--- src/rtl/archon_ovr_pkg.sv ---
// Shared types and constants for the override sequencer: FSM states, posture
// codes, config bus addresses and hazard level codes.
package archon_ovr_pkg;

  typedef enum logic [2:0] {
    ST_IDLE     = 3'd0,
    ST_STALL    = 3'd1,
    ST_FLUSH    = 3'd2,
    ST_COOLDOWN = 3'd3
  } seq_state_e;

  typedef enum logic [1:0] {
    POST_NORMAL   = 2'd0,
    POST_MONITOR  = 2'd1,
    POST_HIGH     = 2'd2,
    POST_CRITICAL = 2'd3
  } posture_e;

  typedef enum logic [1:0] {
    LVL_NONE = 2'd0,
    LVL_LOW  = 2'd1,
    LVL_MED  = 2'd2,
    LVL_CRIT = 2'd3
  } hazard_level_e;

  localparam logic [1:0] CFG_ADDR_FLUSH_THR = 2'd0;
  localparam logic [1:0] CFG_ADDR_STALL_THR = 2'd1;
  localparam logic [1:0] CFG_ADDR_POSTURE   = 2'd2;
  localparam logic [1:0] CFG_ADDR_CLR_ESC   = 2'd3;

endpackage

--- src/rtl/archon_threshold_scaler.sv ---
// Combinational posture scaling of a base threshold: higher postures lower the
// threshold so the override unit reacts earlier.
module archon_threshold_scaler
  import archon_ovr_pkg::*;
#(
  parameter int THR_W = 21
) (
  input  logic [THR_W-1:0] base,
  input  logic [1:0]       posture,
  output logic [THR_W-1:0] scaled
);

  always_comb begin
    scaled = base;
    case (posture)
      POST_NORMAL:   scaled = base;
      POST_MONITOR:  scaled = base - (base >> 3);
      POST_HIGH:     scaled = base - (base >> 2);
      POST_CRITICAL: scaled = base >> 1;
      default:       scaled = base;
    endcase
  end

endmodule

--- src/rtl/archon_override_sequencer.sv ---
// Turns hazard override flush/stall requests into pipeline control and drives
// the override unit's posture and thresholds. Optional stats: ARCHON_OVR_STATS_EN.
module archon_override_sequencer
  import archon_ovr_pkg::*;
#(
  parameter int               THR_W          = 21,
  parameter logic [THR_W-1:0] DEF_FLUSH_THR  = THR_W'(400000),
  parameter logic [THR_W-1:0] DEF_STALL_THR  = THR_W'(150000),
  parameter int               STALL_HOLD_CYC = 4,
  parameter int               COOLDOWN_CYC   = 8,
  parameter int               ESC_LIMIT      = 3,
  parameter int               ESC_WINDOW     = 64
) (
  input  logic             clk,
  input  logic             rst,
  input  logic             cfg_we,
  input  logic [1:0]       cfg_addr,
  input  logic [THR_W-1:0] cfg_wdata,
  input  logic [1:0]       ml_action_in,
  input  logic             aho_flush_req,
  input  logic             aho_stall_req,
  input  logic [1:0]       aho_level,
  output logic             pipe_flush_req,
  input  logic             pipe_flush_ack,
  output logic             pipe_stall,
  output logic [1:0]       ml_predicted_action,
  output logic [THR_W-1:0] scaled_flush_threshold,
  output logic [THR_W-1:0] scaled_stall_threshold,
  output logic [2:0]       seq_state,
  output logic [1:0]       esc_count
`ifdef ARCHON_OVR_STATS_EN
  ,
  output logic [15:0]      stat_flush_cnt,
  output logic [15:0]      stat_stall_cnt,
  output logic [15:0]      stat_esc_cnt
`endif
);

  localparam int HOLD_W = $clog2(STALL_HOLD_CYC + 1);
  localparam int CD_W   = $clog2(COOLDOWN_CYC + 1);
  localparam int IDLE_W = $clog2(ESC_WINDOW + 1);

  seq_state_e        state_q, state_d;
  logic [HOLD_W-1:0] hold_q, hold_d;
  logic [CD_W-1:0]   cd_q, cd_d;
  logic [IDLE_W-1:0] idle_q, idle_d;
  logic [1:0]        esc_q, esc_d, esc_inc;
  logic [THR_W-1:0]  base_flush_q, base_stall_q;
  logic [THR_W-1:0]  scaled_flush_c, scaled_stall_c;
  logic              ovr_en_q;
  logic [1:0]        ovr_val_q;
  logic [1:0]        eff_posture;

  assign eff_posture = ovr_en_q ? ovr_val_q : ml_action_in;
  assign esc_inc     = (esc_q == 2'd3) ? 2'd3 : esc_q + 2'd1;
  assign seq_state   = state_q;
  assign esc_count   = esc_q;

  archon_threshold_scaler #(.THR_W(THR_W)) u_flush_scaler (
    .base    (base_flush_q),
    .posture (eff_posture),
    .scaled  (scaled_flush_c)
  );

  archon_threshold_scaler #(.THR_W(THR_W)) u_stall_scaler (
    .base    (base_stall_q),
    .posture (eff_posture),
    .scaled  (scaled_stall_c)
  );

  always_ff @(posedge clk or posedge rst) begin
    if (rst) begin
      base_flush_q <= DEF_FLUSH_THR;
      base_stall_q <= DEF_STALL_THR;
      ovr_en_q     <= 1'b0;
      ovr_val_q    <= POST_NORMAL;
    end else if (cfg_we) begin
      case (cfg_addr)
        CFG_ADDR_FLUSH_THR: base_flush_q <= cfg_wdata;
        CFG_ADDR_STALL_THR: base_stall_q <= cfg_wdata;
        CFG_ADDR_POSTURE: begin
          ovr_en_q  <= cfg_wdata[2];
          ovr_val_q <= cfg_wdata[1:0];
        end
        default: ;
      endcase
    end
  end

  // Posture and thresholds only track their sources while idle, so an
  // in-flight episode sees a stable configuration.
  always_ff @(posedge clk or posedge rst) begin
    if (rst) begin
      ml_predicted_action    <= POST_NORMAL;
      scaled_flush_threshold <= DEF_FLUSH_THR;
      scaled_stall_threshold <= DEF_STALL_THR;
    end else if (state_q == ST_IDLE) begin
      ml_predicted_action    <= eff_posture;
      scaled_flush_threshold <= scaled_flush_c;
      scaled_stall_threshold <= scaled_stall_c;
    end
  end

  always_ff @(posedge clk or posedge rst) begin
    if (rst) begin
      state_q        <= ST_IDLE;
      hold_q         <= '0;
      cd_q           <= '0;
      idle_q         <= '0;
      esc_q          <= '0;
      pipe_stall     <= 1'b0;
      pipe_flush_req <= 1'b0;
    end else begin
      state_q        <= state_d;
      hold_q         <= hold_d;
      cd_q           <= cd_d;
      idle_q         <= idle_d;
      esc_q          <= esc_d;
      pipe_stall     <= (state_d == ST_STALL) || (state_d == ST_FLUSH);
      pipe_flush_req <= (state_d == ST_FLUSH);
    end
  end

  always_comb begin
    state_d = state_q;
    hold_d  = hold_q;
    cd_d    = cd_q;
    idle_d  = '0;
    esc_d   = esc_q;
    case (state_q)
      ST_IDLE: begin
        if (idle_q == IDLE_W'(ESC_WINDOW - 1)) begin
          esc_d = '0;
        end else begin
          idle_d = idle_q + IDLE_W'(1);
        end
        if (aho_flush_req) begin
          state_d = ST_FLUSH;
          idle_d  = '0;
        end else if (aho_stall_req) begin
          state_d = ST_STALL;
          hold_d  = HOLD_W'(STALL_HOLD_CYC);
          idle_d  = '0;
        end
      end
      ST_STALL: begin
        if (hold_q != '0) hold_d = hold_q - HOLD_W'(1);
        if (aho_flush_req) begin
          state_d = ST_FLUSH;
        end else if ((hold_q <= HOLD_W'(1)) && !aho_stall_req) begin
          if (int'(esc_inc) >= ESC_LIMIT) begin
            state_d = ST_FLUSH;
            esc_d   = '0;
          end else begin
            state_d = ST_IDLE;
            esc_d   = esc_inc;
          end
        end
      end
      ST_FLUSH: begin
        if (pipe_flush_ack && pipe_flush_req) begin
          state_d = ST_COOLDOWN;
          cd_d    = CD_W'(COOLDOWN_CYC);
          esc_d   = '0;
        end
      end
      ST_COOLDOWN: begin
        if (cd_q != '0) cd_d = cd_q - CD_W'(1);
        if (aho_flush_req && (aho_level == LVL_CRIT)) begin
          state_d = ST_FLUSH;
        end else if (cd_q <= CD_W'(1)) begin
          state_d = ST_IDLE;
        end
      end
      default: state_d = ST_IDLE;
    endcase
    // An explicit clear from the config bus overrides any count update.
    if (cfg_we && (cfg_addr == CFG_ADDR_CLR_ESC)) esc_d = '0;
  end

`ifdef ARCHON_OVR_STATS_EN
  logic flush_entry, stall_entry, esc_flush;

  assign flush_entry = (state_d == ST_FLUSH) && (state_q != ST_FLUSH);
  assign stall_entry = (state_d == ST_STALL) && (state_q != ST_STALL);
  assign esc_flush   = (state_q == ST_STALL) && (state_d == ST_FLUSH) && !aho_flush_req;

  always_ff @(posedge clk or posedge rst) begin
    if (rst) begin
      stat_flush_cnt <= '0;
      stat_stall_cnt <= '0;
      stat_esc_cnt   <= '0;
    end else if (cfg_we && (cfg_addr == CFG_ADDR_CLR_ESC)) begin
      stat_flush_cnt <= '0;
      stat_stall_cnt <= '0;
      stat_esc_cnt   <= '0;
    end else begin
      if (flush_entry && (stat_flush_cnt != 16'hFFFF)) stat_flush_cnt <= stat_flush_cnt + 16'd1;
      if (stall_entry && (stat_stall_cnt != 16'hFFFF)) stat_stall_cnt <= stat_stall_cnt + 16'd1;
      if (esc_flush && (stat_esc_cnt != 16'hFFFF))     stat_esc_cnt   <= stat_esc_cnt + 16'd1;
    end
  end
`endif

endmodule

--- config.mk ---
export PLATFORM = ihp-sg13g2
export DESIGN_NAME = archon_override_sequencer
export DESIGN_NICKNAME = d
export VERILOG_FILES = /design/src/rtl/archon_ovr_pkg.sv /design/src/rtl/archon_threshold_scaler.sv /design/src/rtl/archon_override_sequencer.sv
export SDC_FILE = /design/constraint.sdc
export NUM_CORES = 1
export LEC_CHECK = 0
export ABC_AREA = 1
export CORE_MARGIN = 25
export CORE_UTILIZATION = 35
export CTS_CLUSTER_SIZE = 7
export DETAILED_ROUTE_END_ITERATION = 10
export DONT_BUFFER_PORTS = 1
export PLACE_DENSITY_LB_ADDON = 0.1
export SLEW_MARGIN = 20
export SYNTH_ARGS = -nofsm -noshare
export SYNTH_HDL_FRONTEND = slang
export SYNTH_HIERARCHICAL = 1
export SYNTH_SLANG_ARGS = --single-unit
--- constraint.sdc ---
create_clock -name clk -period 2.65 [get_ports clk]
set_clock_uncertainty 0.1 [all_clocks]
set_input_delay 0.265 -clock clk [delete_from_list [all_inputs] [get_ports clk]]
set_output_delay 0.265 -clock clk [all_outputs]
set_load 0.02 [all_outputs]
==> results of run 1 <==
## routing by layer
layer   wire length, µm  global-route usage  vias up
Metal5                0                   0        -
Metal2            15700               0.168     3133
Metal4              698             0.00247        0
Metal1                -                   -     3741
Metal3            12600               0.107      126
## stage by stage
stage	instance area [µm²]	hold WS (ns)	util	power, µW
floorplan	12600	0.159	-	4820
global placement	13700	0.174	0.391	5540
detailed placement	13700	0.175	0.391	5550
CTS	15600	0.00551	0.445	7320
global route	15600	0.0213	0.443	7800
finish	15600	0.0264	0.443	7280
## power groups by stage
| stage | Clock, µW | Sequential (µW) | Combinational (µW) |
|---|---|---|---|
| global placement | 0 | 3370 | 2180 |
| detailed placement | 0 | 3370 | 2180 |
| floorplan | 0 | 3240 | 1580 |
| global route | 1500 | 3390 | 2900 |
| finish | 1410 | 3320 | 2550 |
| CTS | 1440 | 3350 | 2530 |
## registers in the layout, summed over array words and instances (netlist names)
register,flops
base_flush_q,21
base_stall_q,21
cd_q,4
esc_count,2
hold_q,3
idle_q,7
ml_predicted_action,2
ovr_en_q,1
ovr_val_q,2
pipe_flush_req,1
pipe_stall,1
scaled_flush_threshold,21
scaled_stall_threshold,21
seq_state,2
## kinds of logic (layout without fill, tap and decap cells)
| family | count (synthesis) | after routing | synth area share |
|---|---|---|---|
| buf+inv | 159 | 441 | 0.0764 |
| compound gates | 204 | 204 | 0.154 |
| flops | 109 | 109 | 0.422 |
| mux | 41 | 41 | 0.0588 |
| simple gates | 424 | 424 | 0.272 |
| xor+xnor | 14 | 14 | 0.0161 |
| other cells | 1 | 1 | 0.000574 |
## how the worst max path moves through the flow
stage | start | end | slack (ns) | cells after the start
2_1_floorplan | ml_action_in[1] | scaled_flush_threshold[19]$_DFFE_PP0P_ | 0.06 | 27
3_3_place_gp | ml_action_in[0] | scaled_stall_threshold[19]$_DFFE_PP0P_ | -0.06 | 29
3_5_place_dp | ml_action_in[0] | scaled_stall_threshold[19]$_DFFE_PP0P_ | -0.08 | 31
4_1_cts | ovr_en_q$_DFFE_PP0P_ | scaled_stall_threshold[20]$_DFFE_PP0P_ | -0.02 | 30
5_1_grt | ovr_en_q$_DFFE_PP0P_ | scaled_stall_threshold[18]$_DFFE_PP0P_ | -0.35 | 29
6_report | ovr_en_q$_DFFE_PP0P_ | scaled_flush_threshold[8]$_DFFE_PP0P_ | -0.15 | 28
## cell type report
cell class / instances / share of cell area
Clock buffer: 17 / 0.0481
Clock inverter: 3 / 0.00105
Inverter: 130 / 0.0462
Multi-Input combinational cell: 683 / 0.413
Sequential cell: 109 / 0.343
Tie cell: 1 / 0.000466
Timing Repair Buffer: 291 / 0.147
## cells in the mapped netlist (all sizes together), types with 3 or more instances
library cell	n	area (µm²)
mux2	41	744
nand2	226	1790
nand2b	13	118
nor3	11	107
inv	130	719
xnor2	12	174
nand3	51	463
a22oi	41	445
dfrbpq	109	5340
nor2	95	700
a21o	3	38.1
and2	4	36.3
a21oi	44	410
o21ai	116	1050
nor2b	22	203
buf	29	247
## timing repair
item	CTS	global route
hold endpoints to repair	25	0
resized for setup	12	30
setup buffers	123	50
setup endpoints to repair	9	24
hold buffers	13	0
pin swaps	6	21
==> results.yml, run 1 <==
clocking:
  clock_latency_ns: 0.30
  cts_tree: "built"
  cts.sinks: 109
  clockBufferDepth: 2
  clk_pin_slew_ns: 0.03
  root_buffer: "buf_8"
  htree_levels: 4
  cts_buffers: 17
global_route:
  globalRouteTotalUtil: 0.0677
  overflow: 0
  grt_pass1_vias: 7032
  grt_max_degree: 17
  grt_pass1_wl_mm: 45.7
  antenna_found_initial: 0
sta:
  finalSetupTns_ns: -1.31
  clock.fmax_ghz: 0.358
  period_needed_ns: 2.80
  setup_slack_ns: -0.146
  finalSetupViolations: 14
  max_slew_margin: 0.866
  drv_slew: 0
  hold_viol_final: 0
  rsz0062_at_grt: "yes"
  min_period_over_period: 1.06
  drv_fanout: 1
  tightest_slew_ns: 0.336
critical_path:
  crit_path_max_fanout: 5
  r2r_setup_slack_ns: -0.15
  cp-start-kind: "register"
  r2r_end: "scaled_flush_threshold[8]$_DFFE_PP0P_"
  crit_path_top_delay_cell: "mux2_2"
  cp_common_cell: "buf_1"
  worstPathRequired_ns: 2.74
  crit_type: "register to register"
  crit_family: "buffers and inverters"
  worst_ep_arrival_time_ns: 2.88
  endpoint_kind: "register"
  worst_r2r_path_depth: 28
  worst-path-buf-inv: 13
  critPathMaxStageDelay_ns: 0.21
  r2r_start: "ovr_en_q$_DFFE_PP0P_"
logic_synthesis:
  synth_ff_type: "dfrbpq_1"
  synth.cell_area_um2: 12600
  syn-instance-count: 952
  yosysWarnings: 5
  syn_avg_cell_area_um2: 13.3
  ys_ff_latch: 109
  ys_types: 28
  yosysSeqAreaShare: 0.422
  synth_nets: 985
power_and_ir_drop:
  pwr-share-seq: 0.456
  clock_power_share: 0.193
  peakVddDrop_uv: 7870
  intPower_uw: 4990
  sw_frac_of_total: 0.315
  power.leakage_uw: 1.28
  powerDensity_nw_per_um2: 468
  switching_power_uw: 2290
  combPwrFrac: 0.351
placement:
  io_buffers: 0
  hpwlAfterDp_mm: 21.8
  dp.cells: 1102
  routabilityCongestion: 0.516
  post-place-ws_ns: -0.0802
drt:
  routedWlPerCell_um: 23.5
  drtPass1Iterations: 4
  drc: 0
  drt_iter0_markers: 334
  wl_mm: 29.0
  via_per_inst: 5.67
  ant_nets: 0
  vias: 7000
final_layout:
  multi_input_area_um2: 6440
  antenna_cells: 0
  final_common_cell: "buf_1"
  area_delta_synth_final_pct: 23.1
  fillers: 2278
  final_nets: 1266
  seq_area_um2: 5340
  final_cell_mix: "buf_1, nand2_1, inv_1, o21ai_1, dfrbpq_1"
  fin_cells: 1234
  drive_gt1_frac: 0.0932
min_path:
  hp-class: "input pin to register"
  hold_start: "cfg_wdata[13]"
  min_to: "base_flush_q[13]$_DFFE_PP0P_"
  min_path_cells: 2
floorplan:
  die_x_um: 240
  pin_count: 84
  row_count: 49
  initial_utilization: 0.360
  die-area_um2: 57600
  tap_cells: 0
  die_y_um: 240
  coreArea_um2: 35100
outcome:
  violations: "fanout limit, setup timing"
  status: "finished with violations"
run:
  cap_violations: 0
Note: power is estimated with default switching activity, not from simulation.
==> inputs of run 2 (changes only) <==
--- a/config.mk
+++ b/config.mk
@@ -12,6 +12,7 @@
 export DETAILED_ROUTE_END_ITERATION = 10
 export DONT_BUFFER_PORTS = 1
 export PLACE_DENSITY_LB_ADDON = 0.1
+export SKIP_CTS_REPAIR_TIMING = 1
 export SLEW_MARGIN = 20
 export SYNTH_ARGS = -nofsm -noshare
 export SYNTH_HDL_FRONTEND = slang
==> run 2 against run 1 <==
Compared with the run above: the run still ends with fanout limit, setup timing unresolved; cell count fell by 7.5%; first-iteration DRC count fell by 20%; clock power barely moved; critical path type unchanged; non-clock buffer count fell by 93.
==> results.yml, run 2 (synthesis results as in run 1) <==
final_layout:
  area_delta_synth_final_pct: 17.0
  final_cell_mix: "nand2_1, buf_1, inv_1, o21ai_1, dfrbpq_1"
  final_nets: 1173
  antenna_cells: 0
  final_common_cell: "nand2_1"
  fillers: 2299
  drive_gt1_frac: 0.0798
sta:
  hold_slack_ns: 0.0104
  finalSetupTns_ns: -0.358
  rsz0062_at_grt: "yes"
  tightest_slew_ns: 0.335
  min_period_over_period: 1.04
  clock.fmax_ghz: 0.364
  drv_fanout: 1
  finalSetupViolations: 7
  hold_viol_final: 0
  max_slew_margin: 0.867
  setup_slack_ns: -0.0955
  period_needed_ns: 2.75
  drv_slew: 0
drt:
  routedWlPerCell_um: 23.8
  vias: 6494
  drt_iter0_markers: 267
  drc: 0
  wl_mm: 27.2
  ant_nets: 0
  drtPass1Iterations: 4
  via_per_inst: 5.69
clocking:
  clockBufferDepth: 2
  htree_levels: 4
  clock_latency_ns: 0.30
  root_buffer: "buf_8"
  cts.sinks: 109
  cts_tree: "built"
  cts_buffers: 17
  clk_pin_slew_ns: 0.03
critical_path:
  cp-start-kind: "register"
  critPathMaxStageDelay_ns: 0.21
  worstPathRequired_ns: 2.73
  crit_family: "simple AND/OR/NAND/NOR gates"
  worst_r2r_path_depth: 30
  crit_path_max_fanout: 5
  cp_common_cell: "nand2_2"
  endpoint_kind: "register"
  crit_path_top_delay_cell: "mux2_2"
  worst-path-buf-inv: 2
  crit_type: "register to register"
  crit_cells: 30
  worst_ep_arrival_time_ns: 2.83
global_route:
  grt_max_degree: 17
  grt_pass1_vias: 6481
  globalRouteTotalUtil: 0.0627
  antenna_found_initial: 0
  grt_pass1_wl_mm: 42.1
  overflow: 0
power_and_ir_drop:
  combPwrFrac: 0.320
  intPower_uw: 4790
  power.leakage_uw: 1.33
  switching_power_uw: 2150
  finalPower_uw: 6940
  peakVddDrop_uv: 6800
  pwr-share-seq: 0.478
  sw_frac_of_total: 0.310
  clock_power_share: 0.202
  powerDensity_nw_per_um2: 469
floorplan:
  coreArea_um2: 35100
  die_x_um: 240
  tap_cells: 0
  pin_count: 84
  die_y_um: 240
  row_count: 49
  initial_utilization: 0.360
  die-area_um2: 57600
run:
  cap_violations: 0
placement:
  routabilityCongestion: 0.516
  post-place-ws_ns: -0.0802
  hpwlAfterDp_mm: 21.8
  io_buffers: 0
min_path:
  min_path_cells: 2
  hp-class: "input pin to register"
outcome:
  status: "finished with violations"
  violations: "fanout limit, setup timing"
run 2: worst paths after layout:
check	start	endpoint	slack, ns
worst max-delay path	ovr_en_q$_DFFE_PP0P_	scaled_flush_threshold[20]$_DFFE_PP0P_	-0.1
worst min-delay path	cfg_wdata[16]	base_stall_q[16]$_DFFE_PP0P_	0.01
worst max register to register	ovr_en_q$_DFFE_PP0P_	scaled_flush_threshold[20]$_DFFE_PP0P_	-0.1
worst min register to register	idle_q[6]$_DFF_PP0_	idle_q[6]$_DFF_PP0_	0.18
max in group asynchronous	rst	scaled_flush_threshold[6]$_DFFE_PP0P_	1.72
min in group asynchronous	rst	ovr_en_q$_DFFE_PP0P_	0.14
run 2: area by class of cell:
type | instances | area [µm²] | share of cell area
Clock buffer | 17 | 749 | 0.0506
Clock inverter | 3 | 16.3 | 0.00110
Inverter | 130 | 719 | 0.0486
Multi-Input combinational cell | 683 | 6380 | 0.431
Sequential cell | 109 | 5340 | 0.361
Tie cell | 1 | 7.26 | 0.000490
Timing Repair Buffer | 198 | 1580 | 0.107
run 2: routing by layer:
layer | routed length (µm) | GRT usage
Metal2 | 14600 | 0.151
Metal3 | 12300 | 0.104
Metal4 | 357 | 0
Metal5 | 0 | 0
run 2: power by group through the flow:
stage          sequential, µW  clock (µW)  combinational (µW)
5_1_grt                  3390        1500                2520
6_report                 3320        1400                2220
2_1_floorplan            3240           0                1580
4_1_cts                  3350        1440                2200
3_3_place_gp             3370           0                2180
3_5_place_dp             3370           0                2180
run 2: metrics by stage:
step	cells	instance area, µm²	util
final	1141	14800	0.421
after global routing	1141	14800	0.421
after CTS	1122	14500	0.413
after detailed placement	1102	13700	0.391
after global placement	1102	13700	0.391
after floorplan	952	12600	-
==> inputs of run 3 (changes only) <==
--- a/config.mk
+++ b/config.mk
@@ -11,10 +11,10 @@
 export CTS_CLUSTER_SIZE = 7
 export DETAILED_ROUTE_END_ITERATION = 10
 export DONT_BUFFER_PORTS = 1
+export GPL_ROUTABILITY_DRIVEN = 1
 export PLACE_DENSITY_LB_ADDON = 0.1
 export SKIP_CTS_REPAIR_TIMING = 1
 export SLEW_MARGIN = 20
 export SYNTH_ARGS = -nofsm -noshare
 export SYNTH_HDL_FRONTEND = slang
-export SYNTH_HIERARCHICAL = 1
 export SYNTH_SLANG_ARGS = --single-unit
==> run 3 against run 2 <==
Compared with the run above: the run ends with fanout limit unresolved; routed wire length up 5.4%; sequential share of layout area is 1.7 points higher; flip-flop and latch count did not move.
==> results.yml, run 3 <==
logic_synthesis:
  ys_types: 29
  syn_avg_cell_area_um2: 12.8
  synth_ff_type: "dfrbpq_1"
  synth_nets: 1016
  ys_ff_latch: 109
  synth_top_cell_by_area: "dfrbpq_1"
  yosysWarnings: 1
  yosysSeqAreaShare: 0.425
  synthTopCellsByCount: "inv_1, nand2_1, dfrbpq_1"
  synth.cell_area_um2: 12600
  synth_top_area_frac: 0.425
  syn-instance-count: 983
  ys_top_cells_by_area: "dfrbpq_1, nand2_1, inv_1"
clocking:
  clock_latency_ns: 0.31
  clk_pin_slew_ns: 0.03
  clockBufferDepth: 2
  htree_levels: 4
  cts_buffers: 17
  root_buffer: "buf_8"
  cts.sinks: 109
  cts_tree: "built"
drt:
  drt_iter0_markers: 263
  drc: 0
  via_per_inst: 6.01
  routedWlPerCell_um: 26.3
  drtPass1Iterations: 6
  wl_mm: 28.6
  vias: 6536
  ant_nets: 0
sta:
  period_needed_ns: 2.55
  hold_viol_final: 0
  drv_fanout: 1
  min_period_over_period: 0.961
  tightest_slew_ns: 0.447
  max_slew_margin: 0.822
  drv_slew: 0
  finalSetupViolations: 0
  rsz0062_at_grt: "yes"
  setup_slack_ns: 0.104
  clock.fmax_ghz: 0.393
placement:
  routabilityCongestion: 0.507
  dp.cells: 1034
  hpwlAfterDp_mm: 22.9
  post-place-ws_ns: -0.0123
  io_buffers: 0
power_and_ir_drop:
  pwr-share-seq: 0.496
  clock_power_share: 0.211
  switching_power_uw: 2110
  intPower_uw: 4560
  combPwrFrac: 0.293
  power.leakage_uw: 1.35
  peakVddDrop_uv: 9120
  powerDensity_nw_per_um2: 472
  sw_frac_of_total: 0.316
critical_path:
  critPathMaxStageDelay_ns: 0.21
  crit_type: "register to register"
  worst_ep_arrival_time_ns: 2.63
  crit_path_max_fanout: 8
  crit_path_top_delay_cell: "dfrbpq_2"
  cp-start-kind: "register"
  endpoint_kind: "register"
  worstPathRequired_ns: 2.73
  cp_common_cell: "nand2_2"
outcome:
  status: "finished with violations"
  violations: "fanout limit"
floorplan:
  die-area_um2: 57400
  tap_cells: 0
  die_y_um: 240
  initial_utilization: 0.359
  coreArea_um2: 35000
  pin_count: 84
  die_x_um: 240
  row_count: 49
global_route:
  overflow: 0
  grt_max_degree: 17
  globalRouteTotalUtil: 0.0657
  antenna_found_initial: 0
  grt_pass1_wl_mm: 43.5
  grt_pass1_vias: 6518
final_layout:
  drive_gt1_frac: 0.0689
  final_common_cell: "inv_1"
  fin_cells: 1088
  antenna_cells: 0
  final_nets: 1120
  fillers: 2300
  final_cell_mix: "inv_1, nand2_1, dfrbpq_1, buf_1, o21ai_1"
  area_delta_synth_final_pct: 12.3
run:
  cap_violations: 0
min_path:
  hp-class: "input pin to register"
-- run 3: cell count changes in the layout (fill, tap and decap cells not counted), moves of 6 or more --
| cell | delta |
|---|---|
| a221oi_1 | +27 |
| buf_1 | -68 |
| inv_1 | +44 |
| mux2_1 | -38 |
| nand2_1 | -15 |
| nand2_2 | -13 |
| nand2b_1 | +11 |
| nand3_1 | +21 |
| nand3b_1 | +15 |
| nor2_1 | -6 |
| nor2b_1 | -11 |
| o21ai_1 | -17 |
| xnor2_1 | -7 |
-- run 3: final cells by class --
type | count | area, µm² | share of cell area
multi-input cells | 652 | 5940 | 0.420
flip-flops and latches | 109 | 5340 | 0.378
repair buffers | 132 | 1120 | 0.0791
inverters | 174 | 954 | 0.0676
clock buffers | 17 | 749 | 0.0530
clock inverters | 3 | 16.3 | 0.00116
tie cells | 1 | 7.26 | 0.000514
-- run 3: logic make-up (layout without fill, tap and decap cells) --
family                    Yosys count  after routing  synth area share
xor gates and xnor gates           11             11            0.0127
other                               1              1          0.000577
AOI/OAI and AO/OA                 217            217             0.175
DFF                               109            109             0.425
muxes                               1              1           0.00144
buffers and inverters             221            326             0.108
and+or+nand+nor                   423            423             0.277
-- run 3: path summary, 6_finish.rpt --
path | startpoint | endpoint | slack (ns) | cells past startpoint
worst min register to register | idle_q[0]$_DFF_PP0_ | idle_q[0]$_DFF_PP0_ | 0.17 | 1
worst min-delay path | cfg_wdata[3] | base_flush_q[3]$_DFFE_PP0P_ | 0.02 | 2
worst max-delay path | ovr_en_q$_DFFE_PP0P_ | scaled_flush_threshold[19]$_DFFE_PP0P_ | 0.10 | 31
min in group asynchronous | rst | base_stall_q[15]$_DFFE_PP0P_ | 0.31 | 2
worst max register to register | ovr_en_q$_DFFE_PP0P_ | scaled_flush_threshold[19]$_DFFE_PP0P_ | 0.10 | 31
max in group asynchronous | rst | base_flush_q[4]$_DFFE_PP0P_ | 1.57 | 4
-- run 3: per-stage QoR --
step                       util  power [µW]  hold slack, ns  TNS [ns]  area, µm²
after detailed placement  0.368        5230           0.158   -0.0123      12900
after floorplan               -        4670           0.146         0      12600
after CTS                 0.390        6660         -0.0883         0      13700
final                     0.403        6670          0.0170         0      14100
after global routing      0.403        7100         0.00225     -1.19      14100
after global placement    0.368        5230           0.158         0      12900
-- run 3: per-layer routing --
metal / vias to the layer above / track usage / wire length (µm)
Metal5: - / 0 / 0
Metal4: 0 / 0 / 164
Metal3: 47 / 0.112 / 13400
Metal1: 3487 / - / -
Metal2: 3002 / 0.155 / 15100
-- run 3: critical path: cells and delay by family (launching register included) --
| kind | cells | cell delay [ns] |
|---|---|---|
| buffers and inverters | 4 | 0.31 |
| and+or+nand+nor | 25 | 1.66 |
| DFF | 1 | 0.21 |
| AOI/OAI and AO/OA | 2 | 0.14 |
-- run 3: power groups by stage --
stage,registers (µW),logic [µW],clock network (µW)
CTS,3340,1880,1440
finish,3310,1960,1410
detailed placement,3360,1870,0
global placement,3360,1870,0
global route,3380,2220,1500
floorplan,3220,1450,0
